$ cat config.mk
export PLATFORM = asap7
export DESIGN_NAME = pe_mem_unit
export DESIGN_NICKNAME = d
export VERILOG_FILES = /design/src/rtl/pe_pkg.sv /design/src/rtl/pe_mem_align.sv /design/src/rtl/pe_mem_unit.sv
export SDC_FILE = /design/constraint.sdc
export NUM_CORES = 1
export LEC_CHECK = 0
export BUFFER_PORTS_ARGS = -buffer_cell BUFx2_ASAP7_75t_R
export CAP_MARGIN = 10
export CELL_PAD_IN_SITES_DETAIL_PLACEMENT = 1
export CELL_PAD_IN_SITES_GLOBAL_PLACEMENT = 1
export CORE_ASPECT_RATIO = 0.5
export CORE_UTILIZATION = 41
export CORNER = TC
export DETAILED_ROUTE_END_ITERATION = 8
export HOLD_SLACK_MARGIN = 3.0
export PLACE_DENSITY = 0.81
export SKIP_LAST_GASP = 1
export SYNTH_ARGS = -nofsm -noshare
export SYNTH_HDL_FRONTEND = slang
export SYNTH_HIERARCHICAL = 1
export SYNTH_MINIMUM_KEEP_SIZE = 0
export SYNTH_SLANG_ARGS = --single-unit
$ cat constraint.sdc
# times in ps, capacitances in fF
create_clock -name clk -period 600 [get_ports clk]
set_clock_uncertainty 10 [all_clocks]
set_input_delay 60 -clock clk [delete_from_list [all_inputs] [get_ports clk]]
set_output_delay 60 -clock clk [all_outputs]
set_load 3 [all_outputs]
$ cat src/rtl/pe_pkg.sv
// rtl/pe_pkg.sv - shared encodings, states and size helpers for the PE memory unit
package pe_pkg;

    localparam logic [3:0] F_LB  = 4'b0000;
    localparam logic [3:0] F_LH  = 4'b0001;
    localparam logic [3:0] F_LW  = 4'b0010;
    localparam logic [3:0] F_LD  = 4'b0011;
    localparam logic [3:0] F_LBU = 4'b0100;
    localparam logic [3:0] F_LHU = 4'b0101;
    localparam logic [3:0] F_LWU = 4'b0110;
    localparam logic [3:0] F_SB  = 4'b1000;
    localparam logic [3:0] F_SH  = 4'b1001;
    localparam logic [3:0] F_SW  = 4'b1010;
    localparam logic [3:0] F_SD  = 4'b1011;

    typedef enum logic [1:0] {
        ERR_OK       = 2'b00,
        ERR_MISALIGN = 2'b01,
        ERR_TIMEOUT  = 2'b10,
        ERR_ILLEGAL  = 2'b11
    } err_t;

    typedef enum logic [1:0] {S_IDLE, S_REQ, S_RESP} state_t;

    typedef enum logic [1:0] {SZ_B, SZ_H, SZ_W, SZ_D} size_t;

    function automatic size_t funct_size(input logic [3:0] f);
        return size_t'(f[1:0]);
    endfunction

    // 64-bit accesses and lwu only exist on a 64-bit data path
    function automatic logic funct_legal(input logic [3:0] f, input int data_w);
        logic ok;
        case (f)
            F_LB, F_LH, F_LW, F_LBU, F_LHU, F_SB, F_SH, F_SW: ok = 1'b1;
            F_LD, F_LWU, F_SD:                               ok = (data_w == 64);
            default:                                         ok = 1'b0;
        endcase
        return ok;
    endfunction

    function automatic logic misaligned(input logic [2:0] ea_lo, input size_t sz);
        logic bad;
        case (sz)
            SZ_B:    bad = 1'b0;
            SZ_H:    bad = ea_lo[0];
            SZ_W:    bad = |ea_lo[1:0];
            default: bad = |ea_lo;
        endcase
        return bad;
    endfunction

endpackage

$ cat src/rtl/pe_mem_align.sv
// rtl/pe_mem_align.sv - byte-lane placement for stores and lane extraction/extension for loads
module pe_mem_align
    import pe_pkg::*;
#(
    parameter  int DATA_W = 32,
    localparam int BE_W   = DATA_W / 8,
    localparam int LANE_W = $clog2(BE_W)
) (
    input  logic [LANE_W-1:0] st_lane,
    input  size_t             st_size,
    input  logic [DATA_W-1:0] st_data,
    output logic [BE_W-1:0]   st_be,
    output logic [DATA_W-1:0] st_wdata,
    input  logic [LANE_W-1:0] ld_lane,
    input  size_t             ld_size,
    input  logic              ld_unsigned,
    input  logic [DATA_W-1:0] ld_rdata,
    output logic [DATA_W-1:0] ld_data
);

    logic [BE_W-1:0]   base_be;
    logic [DATA_W-1:0] shifted;
    logic [DATA_W-1:0] mask;
    logic              sign;

    always_comb begin
        base_be = '0;
        case (st_size)
            SZ_B:    base_be = BE_W'(8'h01);
            SZ_H:    base_be = BE_W'(8'h03);
            SZ_W:    base_be = BE_W'(8'h0F);
            default: base_be = BE_W'(8'hFF);
        endcase
        st_be    = base_be << st_lane;
        st_wdata = st_data << {st_lane, 3'b000};
    end

    // Bring the addressed lanes down to bit 0, then fill above the access size
    always_comb begin
        shifted = ld_rdata >> {ld_lane, 3'b000};
        mask    = '1;
        sign    = shifted[DATA_W-1];
        case (ld_size)
            SZ_B: begin
                mask = DATA_W'(64'hFF);
                sign = shifted[7];
            end
            SZ_H: begin
                mask = DATA_W'(64'hFFFF);
                sign = shifted[15];
            end
            SZ_W: begin
                mask = DATA_W'(64'hFFFF_FFFF);
                sign = shifted[31];
            end
            default: begin
                mask = '1;
                sign = shifted[DATA_W-1];
            end
        endcase
        ld_data = shifted & mask;
        if (!ld_unsigned && sign) begin
            ld_data = ld_data | ~mask;
        end
    end

endmodule

$ cat src/rtl/pe_mem_unit.sv
// rtl/pe_mem_unit.sv - PE load/store unit: EA formation, memory handshake, load alignment, result token
module pe_mem_unit
    import pe_pkg::*;
#(
    parameter int DATA_W  = 32,
    parameter int ADDR_W  = 32,
    parameter int TIMEOUT = 255
) (
    input  logic                clk,
    input  logic                reset_n,
    input  logic                in_valid,
    output logic                in_ready,
    input  logic [3:0]          funct,
    input  logic [DATA_W-1:0]   opA,
    input  logic [DATA_W-1:0]   opB,
    input  logic [9:0]          offset,
    input  logic [DATA_W-1:0]   st_data,
    input  logic [5:0]          ta1,
    input  logic [5:0]          ta2,
    input  logic [1:0]          tt1,
    input  logic [1:0]          tt2,
    output logic                mem_read,
    output logic                mem_write,
    output logic [ADDR_W-1:0]   mem_address,
    output logic [DATA_W-1:0]   mem_wdata,
    output logic [DATA_W/8-1:0] mem_be,
    input  logic                mem_ack,
    input  logic [DATA_W-1:0]   mem_Message,
    output logic                res_valid,
    input  logic                res_ready,
    output logic [DATA_W-1:0]   res_data,
    output logic [5:0]          res_ta1,
    output logic [5:0]          res_ta2,
    output logic [1:0]          res_tt1,
    output logic [1:0]          res_tt2,
    output logic                res_store,
    output logic [1:0]          res_err
);

    localparam int BE_W   = DATA_W / 8;
    localparam int LANE_W = $clog2(BE_W);
    localparam int CNT_W  = (TIMEOUT > 1) ? $clog2(TIMEOUT) : 1;

    state_t            state;
    logic [CNT_W-1:0]  cnt;
    size_t             size_q;
    logic              unsigned_q;
    logic              store_q;
    logic [LANE_W-1:0] lane_q;

    logic [ADDR_W-1:0] off_x;
    logic [ADDR_W-1:0] ea;
    size_t             in_size;
    logic              in_legal;
    logic              in_misalign;
    logic [BE_W-1:0]   st_be;
    logic [DATA_W-1:0] st_wdata;
    logic [DATA_W-1:0] ld_data;

    always_comb begin
        off_x       = ADDR_W'($signed(offset));
        ea          = ADDR_W'(opA) + ADDR_W'(opB) + off_x;
        in_size     = funct_size(funct);
        in_legal    = funct_legal(funct, DATA_W);
        in_misalign = misaligned(ea[2:0], in_size);
    end

    // Store lanes come from the live instruction; load lanes from the captured access
    pe_mem_align #(.DATA_W(DATA_W)) u_align (
        .st_lane     (ea[LANE_W-1:0]),
        .st_size     (in_size),
        .st_data     (st_data),
        .st_be       (st_be),
        .st_wdata    (st_wdata),
        .ld_lane     (lane_q),
        .ld_size     (size_q),
        .ld_unsigned (unsigned_q),
        .ld_rdata    (mem_Message),
        .ld_data     (ld_data)
    );

    always_ff @(posedge clk or negedge reset_n) begin
        if (!reset_n) begin
            state       <= S_IDLE;
            cnt         <= '0;
            size_q      <= SZ_B;
            unsigned_q  <= 1'b0;
            store_q     <= 1'b0;
            lane_q      <= '0;
            in_ready    <= 1'b1;
            mem_read    <= 1'b0;
            mem_write   <= 1'b0;
            mem_address <= '0;
            mem_wdata   <= '0;
            mem_be      <= '0;
            res_valid   <= 1'b0;
            res_data    <= '0;
            res_ta1     <= '0;
            res_ta2     <= '0;
            res_tt1     <= '0;
            res_tt2     <= '0;
            res_store   <= 1'b0;
            res_err     <= ERR_OK;
        end else begin
            case (state)
                S_IDLE: begin
                    if (in_valid) begin
                        in_ready   <= 1'b0;
                        size_q     <= in_size;
                        unsigned_q <= funct[2];
                        store_q    <= funct[3];
                        lane_q     <= ea[LANE_W-1:0];
                        res_ta1    <= ta1;
                        res_ta2    <= ta2;
                        res_tt1    <= tt1;
                        res_tt2    <= tt2;
                        res_data   <= '0;
                        res_store  <= 1'b0;
                        cnt        <= '0;
                        if (!in_legal || in_misalign) begin
                            res_err   <= in_legal ? ERR_MISALIGN : ERR_ILLEGAL;
                            res_valid <= 1'b1;
                            state     <= S_RESP;
                        end else begin
                            res_err     <= ERR_OK;
                            mem_read    <= ~funct[3];
                            mem_write   <= funct[3];
                            mem_address <= {ea[ADDR_W-1:LANE_W], {LANE_W{1'b0}}};
                            mem_be      <= st_be;
                            mem_wdata   <= funct[3] ? st_wdata : '0;
                            state       <= S_REQ;
                        end
                    end
                end
                S_REQ: begin
                    if (mem_ack) begin
                        mem_read  <= 1'b0;
                        mem_write <= 1'b0;
                        mem_be    <= '0;
                        res_data  <= store_q ? '0 : ld_data;
                        res_store <= store_q;
                        res_valid <= 1'b1;
                        state     <= S_RESP;
                    end else if (TIMEOUT != 0 && cnt == CNT_W'(TIMEOUT - 1)) begin
                        mem_read  <= 1'b0;
                        mem_write <= 1'b0;
                        mem_be    <= '0;
                        res_err   <= ERR_TIMEOUT;
                        res_valid <= 1'b1;
                        state     <= S_RESP;
                    end else begin
                        cnt <= cnt + 1'b1;
                    end
                end
                S_RESP: begin
                    if (res_ready) begin
                        res_valid <= 1'b0;
                        in_ready  <= 1'b1;
                        state     <= S_IDLE;
                    end
                end
                default: state <= S_IDLE;
            endcase
        end
    end

endmodule

# After elaboration in Yosys (flattened, before gate mapping)
# Memory sizes are Yosys's and may differ from the RTL's.
# Cells that the tools add are included.
# word_totals
regBits	137
memories	1
mem_bits_ro	16
elab_cells	117
in_bits	163
# mem_list
name	words	width	read_ports	rd_clocked_by_memory_dff	wr	line_no	text
(name not given)	16	1	1	0	0	pe_pkg.sv:34	case (f)
# op_classes
mux	49
n_reduce_logical	21
n_shift	3
eq_ne	15
add_sub_neg	3
bitwise_logic	5
# op_table
op	n
$mux 32	5
$pmux 32 s2	2
$add 32x32->32	2
$and 32x32->32	1
$not 32->32	1
$or 32x32->32	1
$shl 32x5->32	1
$shr 32x5->32	1
$mux 8	3
$mux 2	9
$mux 4	4
$ne 2x2->1 const B	8
$pmux 4 s2	2
$pmux 8 s2	1
$mux 1	14
$reduce_and 3->1	4
$reduce_and 4->1	3
$pmux 1 s2	5
$add 8x1->8 const B	1
$eq 8x8->1 const B	1
$eq 2x1->1 const B	3
$logic_not 2->1	3
$pmux 1 s3	2
$pmux 2 s3	1
14 further kinds	18

# Depth between registers and ports, before layout
# Gate-level depths: netlist (run 1).
# depth
depth_word	8
ltp_mapped	13
depth_no_buf	13

# Modules after synthesis
# The synthesis (run 1) kept the hierarchy.
# modules_own_cells
mod	seq_area_each_um2	n_inst	area_each_um2	cells_per_inst
pe_mem_unit	51.934	1	128.756	935
pe_mem_align	0.000	1	21.287	233

# Worst setup path before layout (run 1)
# OpenSTA, ideal clock, no wires.
# synth_path
kind	input to register
from	input offset[7]
to	register mem_address[25]
stages	9
slack_ps	155.8
arrival_time_ps	414.4
cell_sequence	FAx1 > XNOR2x2 > OR4x1 > OA221x2 > OAI21x1 > AO21x1 > AND3x1 > OR4x1 > OA211x2
# synth_via
elab_chain_len	1
# synth_rtl
element	line_no	text
start: declaration	pe_mem_unit.sv:16	input logic [9:0] offset,
$add 32x32->32	pe_mem_unit.sv:62	ea = ADDR_W'(opA) + ADDR_W'(opB) + off_x;
end signal: assignment	pe_mem_unit.sv:128	mem_address <= {ea[ADDR_W-1:LANE_W], {LANE_W{1'b0}}};
end: declaration	pe_mem_unit.sv:24	output logic [ADDR_W-1:0] mem_address,
# Every way passes these cells.
# A chain may end at the register's enable or synchronous reset.

# Worst setup path after layout (run 1)
# layout_path
from	input offset[9]
to	register mem_address[18]
# Same word-level chain as after synthesis.

==> results of run 1 <==
synth_stat cells, drive strengths merged:
master and number:
AO211 2, NOR2 14, DFFASRHQN 137, AO22 19, OA31 5, FA 32, OA211 8, AND3 86
OA22 2, AND4 3, TIEHI 1, OR4 7, XOR2 34, OR3 21, AO221 3, AND2 123
OR5 1, XNOR2 33, BUF 51, MAJ 24, INV 160, OA21 69, AO21 201, OA221 4
OR2 36, NAND3 5, OAI21 17, TIELO 1, AO31 1, AND5 1, AO32 2, AOI22 1
AOI21 4, AOI211 1, NAND2 59
state kept, by name, indices dropped and copies added, names as in the netlist, 2 cells and up:
register / cells
cnt: 8
res_err: 2
res_data: 32
mem_be: 4
state: 2
res_ta1: 6
res_tt1: 2
res_ta2: 6
mem_wdata: 32
res_tt2: 2
mem_address: 30
size_q: 2
lane_q: 2
how the worst max path moves through the flow:
stage,from,end,cells after the start
floorplan,offset[7],mem_address[25],9
global placement,offset[9],mem_address[18],11
detailed placement,offset[9],mem_address[18],11
CTS,offset[9],mem_address[18],11
global route,offset[9],mem_address[18],11
finish,offset[9],mem_address[18],11
routing by layer:
metal / track usage (%) / vias to the layer above
M7: 0 / -
M3: 23.9 / 607
M1: - / 4462
M6: 0 / 2
M2: 21.7 / 6650
M4: 2.60 / 252
M5: 3.75 / 2
kinds of logic (layout without fill, tap and decap cells):
kind of cell               after synthesis  after routing  share of synthesized area [%]
buffers and inverters                  211            487                           7.24
DFF                                    137            137                           34.6
adders and majority gates               56             56                           6.45
other                                    2            139                         0.0583
and+or+nand+nor                        356            356                           21.3
xor gates and xnor gates                67             67                           7.16
AOI/OAI and AO/OA                      339            339                           23.2
what timing repair did:
action,CTS,global route
endpoints found under the setup margin,0,0
setup buffers,0,0
hold buffers,2,0
hold endpoints to repair,4,0
report_power, final:
part | internal [mW] | leakage (nW) | switching (mW)
clock network | 0.229 | 10.5 | 0.122
logic | 0.430 | 104 | 0.483
registers | 0.367 | 22.1 | 0.0450
total | 1.03 | 137 | 0.650
area by class of cell:
| cell class | count | area share (%) |
|---|---|---|
| Multi-Input combinational cell | 818 | 47.2 |
| Sequential cell | 137 | 28.1 |
| Timing Repair Buffer | 297 | 11.9 |
| Inverter | 160 | 3.80 |
| Clock buffer | 25 | 3.53 |
| Tie cell | 139 | 3.29 |
| Tap cell | 123 | 1.94 |
| Clock inverter | 5 | 0.213 |
cells in the final DEF, fill, tap and decap left out, drive strengths merged, types with 7 or more instances in the layout:
master,netlist,routed
OR4,7,7
OA211,8,8
NOR2,14,14
AND2,123,123
BUF,51,322
AND3,86,86
FA,32,32
OAI21,17,17
MAJ,24,24
DFFASRHQN,137,137
XNOR2,33,33
AO21,201,201
NAND2,59,59
OA21,69,69
AO22,19,19
OR2,36,36
XOR2,34,34
TIEHI,1,137
OR3,21,21
INV,160,165
==> results.rst, run 1 <==
.. list-table::
   :header-rows: 1

   * - Metric
     - Value
   * - Final RePlAce weighted congestion
     - 0.584
   * - Port Buffer Count
     - 283
   * - Setup Crit Path Kind
     - in2reg
   * - Total power after layout
     - 1.68 mW
   * - Antenna Violating Nets Remaining
     - 0
   * - Reg-to-reg startpoint
     - lane_q[1]
   * - Final worst path period share
     - 76.6%
   * - CTS tree
     - done
   * - Placed Instances
     - 1,672
   * - Count of routing violations after the opening detailed-route iteration
     - 266
   * - Netlist area before placement
     - 150 um^2
   * - Max Clock Freq
     - 2.18 GHz
   * - Starting density of the core
     - 42.0%
   * - Worst endpoint required time
     - 645 ps
   * - Wire per inst
     - 2.35 um
   * - Number of maximum-capacitance violations
     - 0
   * - First-pass iteration count of the detailed router
     - 4
   * - Maximum cell stage delay along the critical path
     - 118 ps
   * - Number of cells produced by synthesis
     - 1,168
   * - Clock tree buffer depth
     - 2
   * - Final number of max-transition violations
     - 0
   * - Total of fill cells in the finished design
     - 2,615
   * - Slowest cell on the critical path
     - FAx1
   * - Vias after detailed routing
     - 12,000
   * - Data arrival time at the worst-slack endpoint
     - 505 ps
   * - Clk sinks
     - 137
   * - Share of cells above drive strength 1
     - 43.6%
   * - Setup repair after global routing missed its margin
     - no
   * - Status
     - finished with violations
   * - Seq cells post-synth
     - 137
   * - Final std cell area, no fill
     - 185 um^2
   * - Non-filler cells, final
     - 1,704
   * - Overall die area
     - 451 um^2
   * - Peak fanout along the critical path
     - 11
   * - Total global routing overflow
     - 0
   * - Count of final hold-check violations
     - 1
   * - Slew Limit Headroom
     - 13.7%
   * - Shortest period the worst path allows
     - 460 ps
   * - Total Wirelength
     - 4010 um
   * - Worst Reg2Reg Path Length in Cells
     - 8
   * - Count of boundary I/O pins
     - 286
   * - Power density normalized to cell area
     - 9080 nW/um^2
   * - Number of placement rows
     - 49
   * - Vias/cell
     - 7.03
   * - Via count of the first global-routing pass
     - 12,100
   * - Critical path capture point type
     - flop
   * - Clock transition at the register clock pins on the worst setup and hold paths after CTS
     - 12 ps
   * - Area of the multi-input gates
     - 87.2 um^2
   * - Core Util, Final
     - 51.7%
   * - Clock latency at the later pin of the worst-skew pair
     - 78 ps
   * - Setup slack of the worst register-to-register path
     - 167 ps
   * - Startpoint class of the critical path
     - input pin
   * - Count of different cell masters after synthesis
     - 44
   * - M3 WL
     - 2120 um
   * - HPWL Detailed
     - 3200 um
   * - Post-CTS sizing
     - 0
   * - Die Span X
     - 29.1 um
   * - Transition time at the pin with the least slew margin
     - 276 ps
   * - Post-layout nets
     - 1,765
   * - M4 routed WL
     - 267 um
   * - TritonCTS buffer count
     - 17
   * - RR Endpoint
     - res_data[28]
   * - Crit path cell chain
     - BUFx2 -> BUFx3 -> FAx1 -> XOR2x2 -> AND2x2 -> NAND2x1 -> OR3x1 -> OA221x2 -> OA21x2 -> XNOR2x2 -> OA21x2
   * - Floorplan Core Area
     - 357 um^2
   * - Violations in the final reports
     - hold timing
   * - Total area of sequential cells
     - 51.9 um^2
   * - Minimum hold slack
     - -0.873 ps
   * - Drt drc
     - 0
   * - Leakage power
     - 137 nW
   * - Placed standard-cell area
     - 178 um^2
   * - Wire length the detailed router placed on M2
     - 1380 um
   * - Worst Path Buf+Inv
     - 2
   * - H-Tree Level Count
     - 4
   * - Setup WS pre-CTS
     - 66.7 ps
   * - Share of the synthesized area in the top cell type
     - 34.6%
   * - Chip Height
     - 15.5 um
   * - Final WS setup
     - 140 ps
   * - Synthesized area divided by synthesized cell count
     - 0.128 um^2
   * - Area delta synth->final
     - 23.1%
   * - Count of yosys warnings during synthesis
     - 33
   * - Cell family with most CP delay
     - adder cells
   * - Synth area leaders
     - DFFASRHQNx1 (35%), AO21x1 (11%), AND2x2 (7.1%)
   * - Cell at the root of the clock tree
     - BUFx8
   * - Class of the tightest hold or removal check
     - in2async
   * - Pin count of the biggest net entering global routing
     - 87
   * - GRT Total Usage
     - 10.7%
   * - Max VDD drop
     - 2.88 mV
   * - Wire length of the first global-routing pass
     - 6220 um
   * - Final setup vio count
     - 0
   * - Dominant cell type by area after synthesis
     - DFFASRHQNx1
   * - Antenna Diode Count
     - 0
   * - Sequential area share after synthesis
     - 34.6%
   * - Summed negative setup slack over all endpoints
     - 0 ps
   * - Top cell by count, worst path
     - OA21x2
Power figures use the tool's default switching activity.
==> inputs of run 2 (changes only) <==
--- a/config.mk
+++ b/config.mk
@@ -5,16 +5,17 @@
 export SDC_FILE = /design/constraint.sdc
 export NUM_CORES = 1
 export LEC_CHECK = 0
+export ABC_AREA = 1
 export BUFFER_PORTS_ARGS = -buffer_cell BUFx2_ASAP7_75t_R
 export CAP_MARGIN = 10
 export CELL_PAD_IN_SITES_DETAIL_PLACEMENT = 1
 export CELL_PAD_IN_SITES_GLOBAL_PLACEMENT = 1
 export CORE_ASPECT_RATIO = 0.5
-export CORE_UTILIZATION = 41
+export CORE_UTILIZATION = 39
 export CORNER = TC
 export DETAILED_ROUTE_END_ITERATION = 8
 export HOLD_SLACK_MARGIN = 3.0
-export PLACE_DENSITY = 0.81
+export PLACE_DENSITY = 0.8
 export SKIP_LAST_GASP = 1
 export SYNTH_ARGS = -nofsm -noshare
 export SYNTH_HDL_FRONTEND = slang
==> constraint.sdc (replaced) <==
# times in ps, capacitances in fF
create_clock -name clk -period 390 [get_ports clk]
set_clock_uncertainty 10 [all_clocks]
set_input_delay 39 -clock clk [delete_from_list [all_inputs] [get_ports clk]]
set_output_delay 39 -clock clk [all_outputs]
set_load 3 [all_outputs]
==> run 2 against run 1 <==
Net effect:
- the run now ends clean
- clock-buffer cell count decreased by 6
- worst hold slack improved by 6.9 ps
- register-to-register slack got worse by 130 ps
- setup slack got worse by 120 ps
- synthesized area increased by 14%
- synthesized cell count increased by 21%
- cell count increased by 27%
- global-route usage decreased by 0.22 points
- critical path depth increased by 2
- combinational power increased by 87%
- critical path type unchanged
- critical endpoint is now mem_address[29]
- largest cell class unchanged
==> results.rst, run 2 <==
.. list-table::
   :header-rows: 1

   * - Metric
     - Value
   * - Placed Instances
     - 2,078 (+24%)
   * - Area delta synth->final
     - 30.0%
   * - Sequential area share after synthesis
     - 30.4% (-4.3 points)
   * - Count of routing violations after the opening detailed-route iteration
     - 336 (+26%)
   * - Seq cells post-synth
     - 137 (unchanged)
   * - Synthesized area divided by synthesized cell count
     - 0.121 um^2 (-5.8%)
   * - Count of different cell masters after synthesis
     - 40 (-9.1%)
   * - Class of the tightest hold or removal check
     - in2reg
   * - Cell family with most CP delay
     - adder cells
   * - M3 WL
     - 2430 um (+15%)
   * - H-Tree Level Count
     - 4 (unchanged)
   * - Share of cells above drive strength 1
     - 36.3% (-7.3 points)
   * - TritonCTS buffer count
     - 17 (unchanged)
   * - Wire length of the first global-routing pass
     - 7150 um (+15%)
   * - Worst endpoint required time
     - 433 ps (-212 ps)
   * - Summed negative setup slack over all endpoints
     - 0 ps (unchanged)
   * - Number of maximum-capacitance violations
     - 0 (unchanged)
   * - Dominant register cell in the synthesized netlist
     - DFFASRHQNx1
   * - Cell at the root of the clock tree
     - BUFx8
   * - Synth area leaders
     - DFFASRHQNx1 (30%), AO21x1 (7.8%), NAND2x1 (7.5%)
   * - Slowest cell on the critical path
     - FAx1
   * - Count of yosys warnings during synthesis
     - 33 (unchanged)
   * - Max Clock Freq
     - 2.74 GHz
   * - Count of final hold-check violations
     - 0 (-1)
   * - Via count of the first global-routing pass
     - 14,200 (+18%)
   * - Share of the synthesized area in the top cell type
     - 30.4% (-4.3 points)
   * - Non-filler cells, final
     - 2,156 (+27%)
   * - Adder and majority cell fraction of the synthesized area
     - 3.82% (-2.6 points)
   * - Xor and xnor area share after synthesis
     - 7.14% (-0.021 points)
   * - Wire length the detailed router placed on M2
     - 1540 um (+11%)
   * - Crit path cell chain
     - BUFx2 -> BUFx6f -> FAx1 -> XOR2x2 -> NAND2x2 -> NOR2x1 -> INVx1 -> OR2x2 -> NOR2x1 -> NAND2x1 -> AOI21x1 -> OAI21x1 -> NAND2x1
   * - Starting density of the core
     - 39.7% (-2.3 points)
   * - Wire per inst
     - 2.12 um (-9.8%)
   * - Clock tree buffer depth
     - 2 (unchanged)
   * - Shortest period the worst path allows
     - 365 ps
   * - Final setup vio count
     - 0 (unchanged)
   * - Total Wirelength
     - 4570 um (+14%)
   * - Antenna Diode Count
     - 0 (unchanged)
   * - Total power after layout
     - 2.88 mW (+72%)
   * - Clock transition at the register clock pins on the worst setup and hold paths after CTS
     - 13 ps (about the same)
   * - Dominant cell type by area after synthesis
     - DFFASRHQNx1
   * - Slew Limit Headroom
     - 49.8% (+36 points)
   * - Maximum cell stage delay along the critical path
     - 113 ps (-6 ps)
   * - Status
     - finished clean
   * - M4 routed WL
     - 285 um (+6.7%)
   * - Data arrival time at the worst-slack endpoint
     - 408 ps (-96 ps)
   * - Most common library cell in the layout ignoring fill and taps
     - BUFx2
   * - Startpoint class of the critical path
     - input pin
   * - Clock latency at the later pin of the worst-skew pair
     - 78 ps (about the same)
   * - Worst Path Buf+Inv
     - 3 (+1)
   * - Total global routing overflow
     - 0 (unchanged)
   * - Die Span X
     - 31.6 um (+8.8%)
   * - Drt drc
     - 0 (unchanged)
   * - Vias/cell
     - 6.56 (-6.7%)
   * - Total area of sequential cells
     - 51.9 um^2 (unchanged)
   * - Clk sinks
     - 137 (unchanged)
   * - Asr flop ratio synth
     - 100% (unchanged)
   * - Floorplan Core Area
     - 431 um^2 (+21%)
   * - Vias after detailed routing
     - 14,100 (+18%)
   * - Total of fill cells in the finished design
     - 3,218 (+23%)
   * - Post-layout nets
     - 2,202 (+25%)
   * - Area fraction in compound gates after synthesis
     - 23.8% (+0.65 points)
   * - Leakage power
     - 165 nW (+20%)
   * - Max VDD drop
     - 4.81 mV (+67%)
   * - Chip Height
     - 16.8 um (+8.3%)
   * - CTS tree
     - done
   * - HPWL Detailed
     - 3730 um (+16%)
   * - Setup repair after global routing missed its margin
     - no
   * - Overall die area
     - 532 um^2 (+18%)
   * - Setup Crit Path Kind
     - in2reg
   * - First-pass iteration count of the detailed router
     - 4 (unchanged)
   * - Number of cells produced by synthesis
     - 1,414 (+21%)
   * - Transition time at the pin with the least slew margin
     - 161 ps (-116 ps)
   * - Leading registers by flop count
     - mem_wdata x32, res_data x32, mem_address x30
   * - Post-synthesis share of cell area spent on and, or, nand and nor gates
     - 25.3% (+4.0 points)
   * - Power density normalized to cell area
     - 13,000 nW/um^2 (+43%)
   * - Final number of max-transition violations
     - 0 (unchanged)
   * - Most numerous cell types in the synthesized netlist
     - INVx1 (238), AO21x1 (152), NAND2x1 (146)
   * - Netlist area before placement
     - 171 um^2 (+14%)
   * - Final worst path period share
     - 93.6%
   * - Leading cell types in the layout, fill and taps excluded
     - BUFx2 (328), INVx1 (235), BUFx3 (155)
   * - Area of the multi-input gates
     - 103 um^2 (+18%)
   * - Final RePlAce weighted congestion
     - 0.579 (-0.89%)
   * - Combinational family with the most area after synthesis
     - simple AND/OR/NAND/NOR gates
   * - Count of boundary I/O pins
     - 286 (unchanged)
   * - Antenna Violating Nets Remaining
     - 0 (unchanged)
   * - Dominant cell by count in the synthesized netlist
     - INVx1
   * - GRT Total Usage
     - 10.5% (-0.22 points)
   * - Port Buffer Count
     - 283 (unchanged)
   * - Critical path capture point type
     - flop
   * - Pin count of the biggest net entering global routing
     - 58 (-33%)
   * - Number of placement rows
     - 54 (+10%)
   * - Peak fanout along the critical path
     - 9 (-2)
-- run 2: cell types whose count changed after synthesis, sizes merged, moves of 24 or more --
| cell | delta |
|---|---|
| NOR2 | +134 |
| AND3 | -49 |
| NAND2 | +93 |
| AOI21 | +81 |
| AND4 | +29 |
| OA21 | -58 |
| OAI21 | +82 |
| AO21 | -47 |
| MAJ | -24 |
| AND2 | -67 |
| INV | +88 |
-- run 2: layout make-up --
cell class              instances  area share, %
multi-input cells             967           46.2
flip-flops and latches        137           23.3
repair buffers                497           17.8
inverters                     248           5.06
tie cells                     139           2.73
clock buffers                  19           2.51
well taps                     136           1.78
clock inverters                13          0.524
-- run 2: repair_timing --
| item | in CTS | in global routing |
|---|---|---|
| setup buffers | 0 | 0 |
| hold endpoints to repair | 79 | 1 |
| hold buffers | 45 | 1 |
-- run 2: cells by family (layout without fill, tap and decap cells) --
family | after synthesis | count (layout)
and+or+nand+nor | 475 | 475
AOI/OAI and AO/OA | 384 | 384
buffers and inverters | 308 | 777
DFF | 137 | 137
xor gates and xnor gates | 76 | 76
adders and majority gates | 32 | 32
other | 2 | 139
-- run 2: through the flow --
stage | setup slack, ps | util [%] | instance area (um^2) | hold slack [ps]
3_5_place_dp | -54.7 | 49.2 | 212 | 48.8
4_1_cts | 24.1 | 51.6 | 222 | 3.82
6_report | 24.8 | 51.6 | 223 | 6.04
5_1_grt | 10.1 | 51.6 | 223 | 3.03
2_1_floorplan | -18.9 | - | 177 | 2.33
3_3_place_gp | -39.8 | 49.2 | 212 | 48.6
-- run 2: final timing paths --
| path | startpoint | endpoint | slack, ps | cells after the start |
|---|---|---|---|---|
| setup / recovery | offset[9] | mem_address[29] | 25 | 13 |
| hold / removal | st_data[1] | mem_wdata[1] | 6 | 4 |
| setup reg to reg | lane_q[0] | res_data[28] | 32 | 10 |
| hold reg to reg | res_err[1] | res_err[1] | 48 | 1 |
| max in group asynchronous | reset_n | cnt[4] | 290 | 5 |
| min in group asynchronous | reset_n | in_ready | 22 | 5 |
-- run 2: worst min-delay path, delay by kind of cell --
| kind | cells | cell delay [ps] |
|---|---|---|
| and+or+nand+nor | 2 | 35 |
| AOI/OAI and AO/OA | 1 | 17 |
| buffers and inverters | 1 | 17 |
-- run 2: report_power, final --
group / internal (mW) / switching [mW] / leakage, nW
Clock: 0.319 / 0.211 / 10.2
Sequential: 0.563 / 0.0784 / 21.6
Combinational: 0.722 / 0.988 / 133
-- run 2: layer usage --
| layer | GRT usage (%) | part of all wire [%] |
|---|---|---|
| M2 | 21.0 | 34 |
| M3 | 23.8 | 53 |
| M4 | 2.01 | 6.2 |
| M5 | 4.06 | 6.9 |
| M6 | 0 | 0 |
| M7 | 0 | 0 |
==> inputs of run 3 (changes only) <==
--- a/config.mk
+++ b/config.mk
@@ -6,16 +6,16 @@
 export NUM_CORES = 1
 export LEC_CHECK = 0
 export ABC_AREA = 1
-export BUFFER_PORTS_ARGS = -buffer_cell BUFx2_ASAP7_75t_R
 export CAP_MARGIN = 10
 export CELL_PAD_IN_SITES_DETAIL_PLACEMENT = 1
 export CELL_PAD_IN_SITES_GLOBAL_PLACEMENT = 1
 export CORE_ASPECT_RATIO = 0.5
-export CORE_UTILIZATION = 39
+export CORE_UTILIZATION = 41
 export CORNER = TC
 export DETAILED_ROUTE_END_ITERATION = 8
+export DONT_BUFFER_PORTS = 1
 export HOLD_SLACK_MARGIN = 3.0
-export PLACE_DENSITY = 0.8
+export PLACE_DENSITY = 0.75
 export SKIP_LAST_GASP = 1
 export SYNTH_ARGS = -nofsm -noshare
 export SYNTH_HDL_FRONTEND = slang
==> run 3 against run 2 <==
Net effect:
- critical path depth down 3
- clock-buffer cell count grew 1
- critical endpoint is now res_data[14]
- sequential share of layout area rose by 3.2 points
- combinational power decreased by 13%
- largest power group unchanged
- clock power rose by 2%
==> results.rst, run 3 (synthesis results as in run 2) <==
.. list-table::
   :header-rows: 1

   * - Metric
     - Value
   * - Share of power burned in the clock network
     - 20.2% (+1.8 points)
   * - Floorplan Core Area
     - 413 um^2 (-4.4%)
   * - Antenna Violating Nets Remaining
     - 0 (unchanged)
   * - Internal Pwr Total
     - 1.45 mW (-9.7%)
   * - Slowest cell on the critical path
     - DFFASRHQNx1
   * - Clock tree buffer depth
     - 2 (unchanged)
   * - Drt drc
     - 0 (unchanged)
   * - Pin count of the biggest net entering global routing
     - 98 (+69%)
   * - Reg-to-reg startpoint
     - size_q[1]
   * - Cell at the root of the clock tree
     - BUFx8
   * - Minimum hold slack
     - 5.91 ps (-0.134 ps)
   * - Count of final hold-check violations
     - 0 (unchanged)
   * - Total of fill cells in the finished design
     - 2,865 (-11%)
   * - Most common library cell in the layout ignoring fill and taps
     - INVx1
   * - TritonCTS buffer count
     - 17 (unchanged)
   * - Leakage power
     - 132 nW (-20%)
   * - Vias/cell
     - 7.07 (+7.9%)
   * - Leading cell types in the layout, fill and taps excluded
     - INVx1 (235), AO21x1 (152), NAND2x1 (146)
   * - Total global routing overflow
     - 0 (unchanged)
   * - Port Buffer Count
     - 0 (-100%)
   * - Relative contribution of sequential cells to total power
     - 24.1% (+1.8 points)
   * - Wire per inst
     - 2.45 um (+15%)
   * - Max VDD drop
     - 4.26 mV (-12%)
   * - Status
     - finished clean
   * - Die Span X
     - 30.9 um (-2.3%)
   * - Crit path from
     - size_q[1]
   * - Chip Height
     - 16.4 um (-2.2%)
   * - Number of placement rows
     - 53 (-1.9%)
   * - Post-layout nets
     - 1,863 (-15%)
   * - First-pass iteration count of the detailed router
     - 4 (unchanged)
   * - Worst endpoint required time
     - 437 ps (+4 ps)
   * - Critical path endpoint
     - res_data[14]
   * - Power density normalized to cell area
     - 13,600 nW/um^2 (+5.2%)
   * - GRT Total Usage
     - 10.6% (+0.047 points)
   * - Gate power share
     - 55.7% (-3.6 points)
   * - Count of routing violations after the opening detailed-route iteration
     - 222 (-34%)
   * - Number of maximum-capacitance violations
     - 0 (unchanged)
   * - Wire length of the first global-routing pass
     - 6770 um (-5.3%)
   * - Critical path capture point type
     - flop
   * - Starting density of the core
     - 41.5% (+1.8 points)
   * - Antenna Diode Count
     - 0 (unchanged)
   * - Wire length the detailed router placed on M2
     - 1480 um (-3.6%)
   * - H-Tree Level Count
     - 4 (unchanged)
   * - Shortest period the worst path allows
     - 354 ps (-11.6 ps)
   * - Setup slack of the worst register-to-register path
     - 36 ps (+4 ps)
   * - Slew Limit Headroom
     - 13.5% (-36 points)
   * - Switching power share of the total
     - 45.7% (+1.3 points)
   * - Crit path cell chain
     - INVx1 -> BUFx3 -> NOR2x2 -> INVx3 -> OAI21x1 -> OAI21x1 -> BUFx6f -> OAI21x1 -> AND4x1 -> AO21x1
   * - Count of boundary I/O pins
     - 286 (unchanged)
   * - Overall die area
     - 508 um^2 (-4.4%)
   * - Startpoint class of the critical path
     - flop
   * - Clock latency at the later pin of the worst-skew pair
     - 79 ps (about the same)
   * - Top cell by count, worst path
     - OAI21x1
   * - Clock transition at the register clock pins on the worst setup and hold paths after CTS
     - 13 ps (about the same)
   * - Total power after layout
     - 2.67 mW (-7.5%)
   * - Setup Crit Path Kind
     - reg2reg
   * - Share of cells above drive strength 1
     - 23.4% (-13 points)
   * - Maximum cell stage delay along the critical path
     - 62 ps (-51 ps)
   * - Transition time at the pin with the least slew margin
     - 277 ps (+116 ps)
   * - RR Endpoint
     - res_data[14]
   * - Net switching component of the power
     - 1.22 mW (-4.7%)
   * - Via count of the first global-routing pass
     - 12,700 (-10%)
   * - M3 WL
     - 2310 um (-5.1%)
   * - Max Clock Freq
     - 2.83 GHz (+3.3%)
   * - Clk sinks
     - 137 (unchanged)
   * - Data arrival time at the worst-slack endpoint
     - 401 ps (-8 ps)
   * - Leading registers by flop count
     - mem_wdata x32, res_data x32, mem_address x30
   * - Worst Reg2Reg Path Length in Cells
     - 10 (unchanged)
   * - HPWL Detailed
     - 3470 um (-6.8%)
   * - M4 routed WL
     - 305 um (+7.0%)
   * - Setup repair after global routing missed its margin
     - no
   * - Final setup vio count
     - 0 (unchanged)
   * - Hold path startpoint
     - st_data[24]
   * - Vias after detailed routing
     - 12,800 (-9.3%)
   * - Final number of max-transition violations
     - 0 (unchanged)
   * - Peak fanout along the critical path
     - 24 (+15)
   * - Final RePlAce weighted congestion
     - 0.575 (-0.76%)
   * - Number of buffers inserted by post-CTS setup repair
     - 0 (unchanged)
   * - Placed Instances
     - 1,679 (-19%)
   * - Total Wirelength
     - 4440 um (-2.9%)
   * - Class of the tightest hold or removal check
     - in2reg
   * - CTS tree
     - done
   * - Final worst path period share
     - 90.7% (-3.0 points)
   * - Area delta synth->final
     - 14.4%
   * - Non-filler cells, final
     - 1,813 (-16%)
   * - Hold-critical path depth
     - 4 (unchanged)
run 3: per-stage QoR:
step | setup TNS, ps | setup slack [ps] | utilization (%) | cell area (um^2)
4_1_cts | 0 | 38.1 | 47.3 | 195
5_1_grt | 0 | 23.0 | 47.4 | 196
3_5_place_dp | -223 | -20.6 | 43.9 | 181
2_1_floorplan | -50.1 | -18.9 | - | 177
6_report | 0 | 36.4 | 47.4 | 196
3_3_place_gp | -30.3 | -16.9 | 43.9 | 181
run 3: cell type report:
class	count	area [um^2]	area share (%)
Multi-Input combinational cell	967	103	52.5
Sequential cell	137	51.9	26.5
Timing Repair Buffer	158	12.7	6.47
Inverter	248	11.3	5.75
Tie cell	139	6.08	3.11
Clock buffer	20	5.79	2.96
Tap cell	133	3.88	1.98
Clock inverter	11	1.28	0.656
run 3: repair_timing:
action,4_1_cts,5_1_grt
hold buffers,97,6
endpoints found under the setup margin,0,0
endpoints found under the hold margin,234,7
run 3: critical path, delay by kind of cell (launching register included):
| kind | cells | cell delay [ps] |
|---|---|---|
| AND/OR/NAND/NOR | 2 | 62 |
| flip-flops | 1 | 62 |
| buffers and inverters | 4 | 120 |
| AO/OA/AOI/OAI | 4 | 72 |
run 3: power by group through the flow:
| stage | sequential (mW) | clock [mW] | combinational [mW] |
|---|---|---|---|
| final | 0.643 | 0.538 | 1.48 |
| after global routing | 0.652 | 0.558 | 1.56 |
| after CTS | 0.643 | 0.543 | 1.49 |
| after detailed placement | 0.649 | 0 | 1.42 |
| after global placement | 0.647 | 0 | 1.40 |
| after floorplan | 0.635 | 0 | 1.27 |
run 3: worst min path at each step:
| stage | to | slack (ps) |
|---|---|---|
| 2_1_floorplan | in_ready | 2 |
| 3_3_place_gp | res_ta1[3] | 16 |
| 3_5_place_dp | res_ta1[1] | 16 |
| 4_1_cts | res_ta1[5] | 3 |
| 5_1_grt | mem_wdata[24] | 3 |
| 6_report | mem_wdata[24] | 6 |
run 3: metal layers:
metal	up-vias	share of wire, %	global-route usage, %
M1	4809	-	-
M2	7109	33	20.4
M3	620	52	23.7
M4	284	6.9	3.22
M5	2	7.5	4.07
M6	2	0	0
M7	-	0.090	0.0795
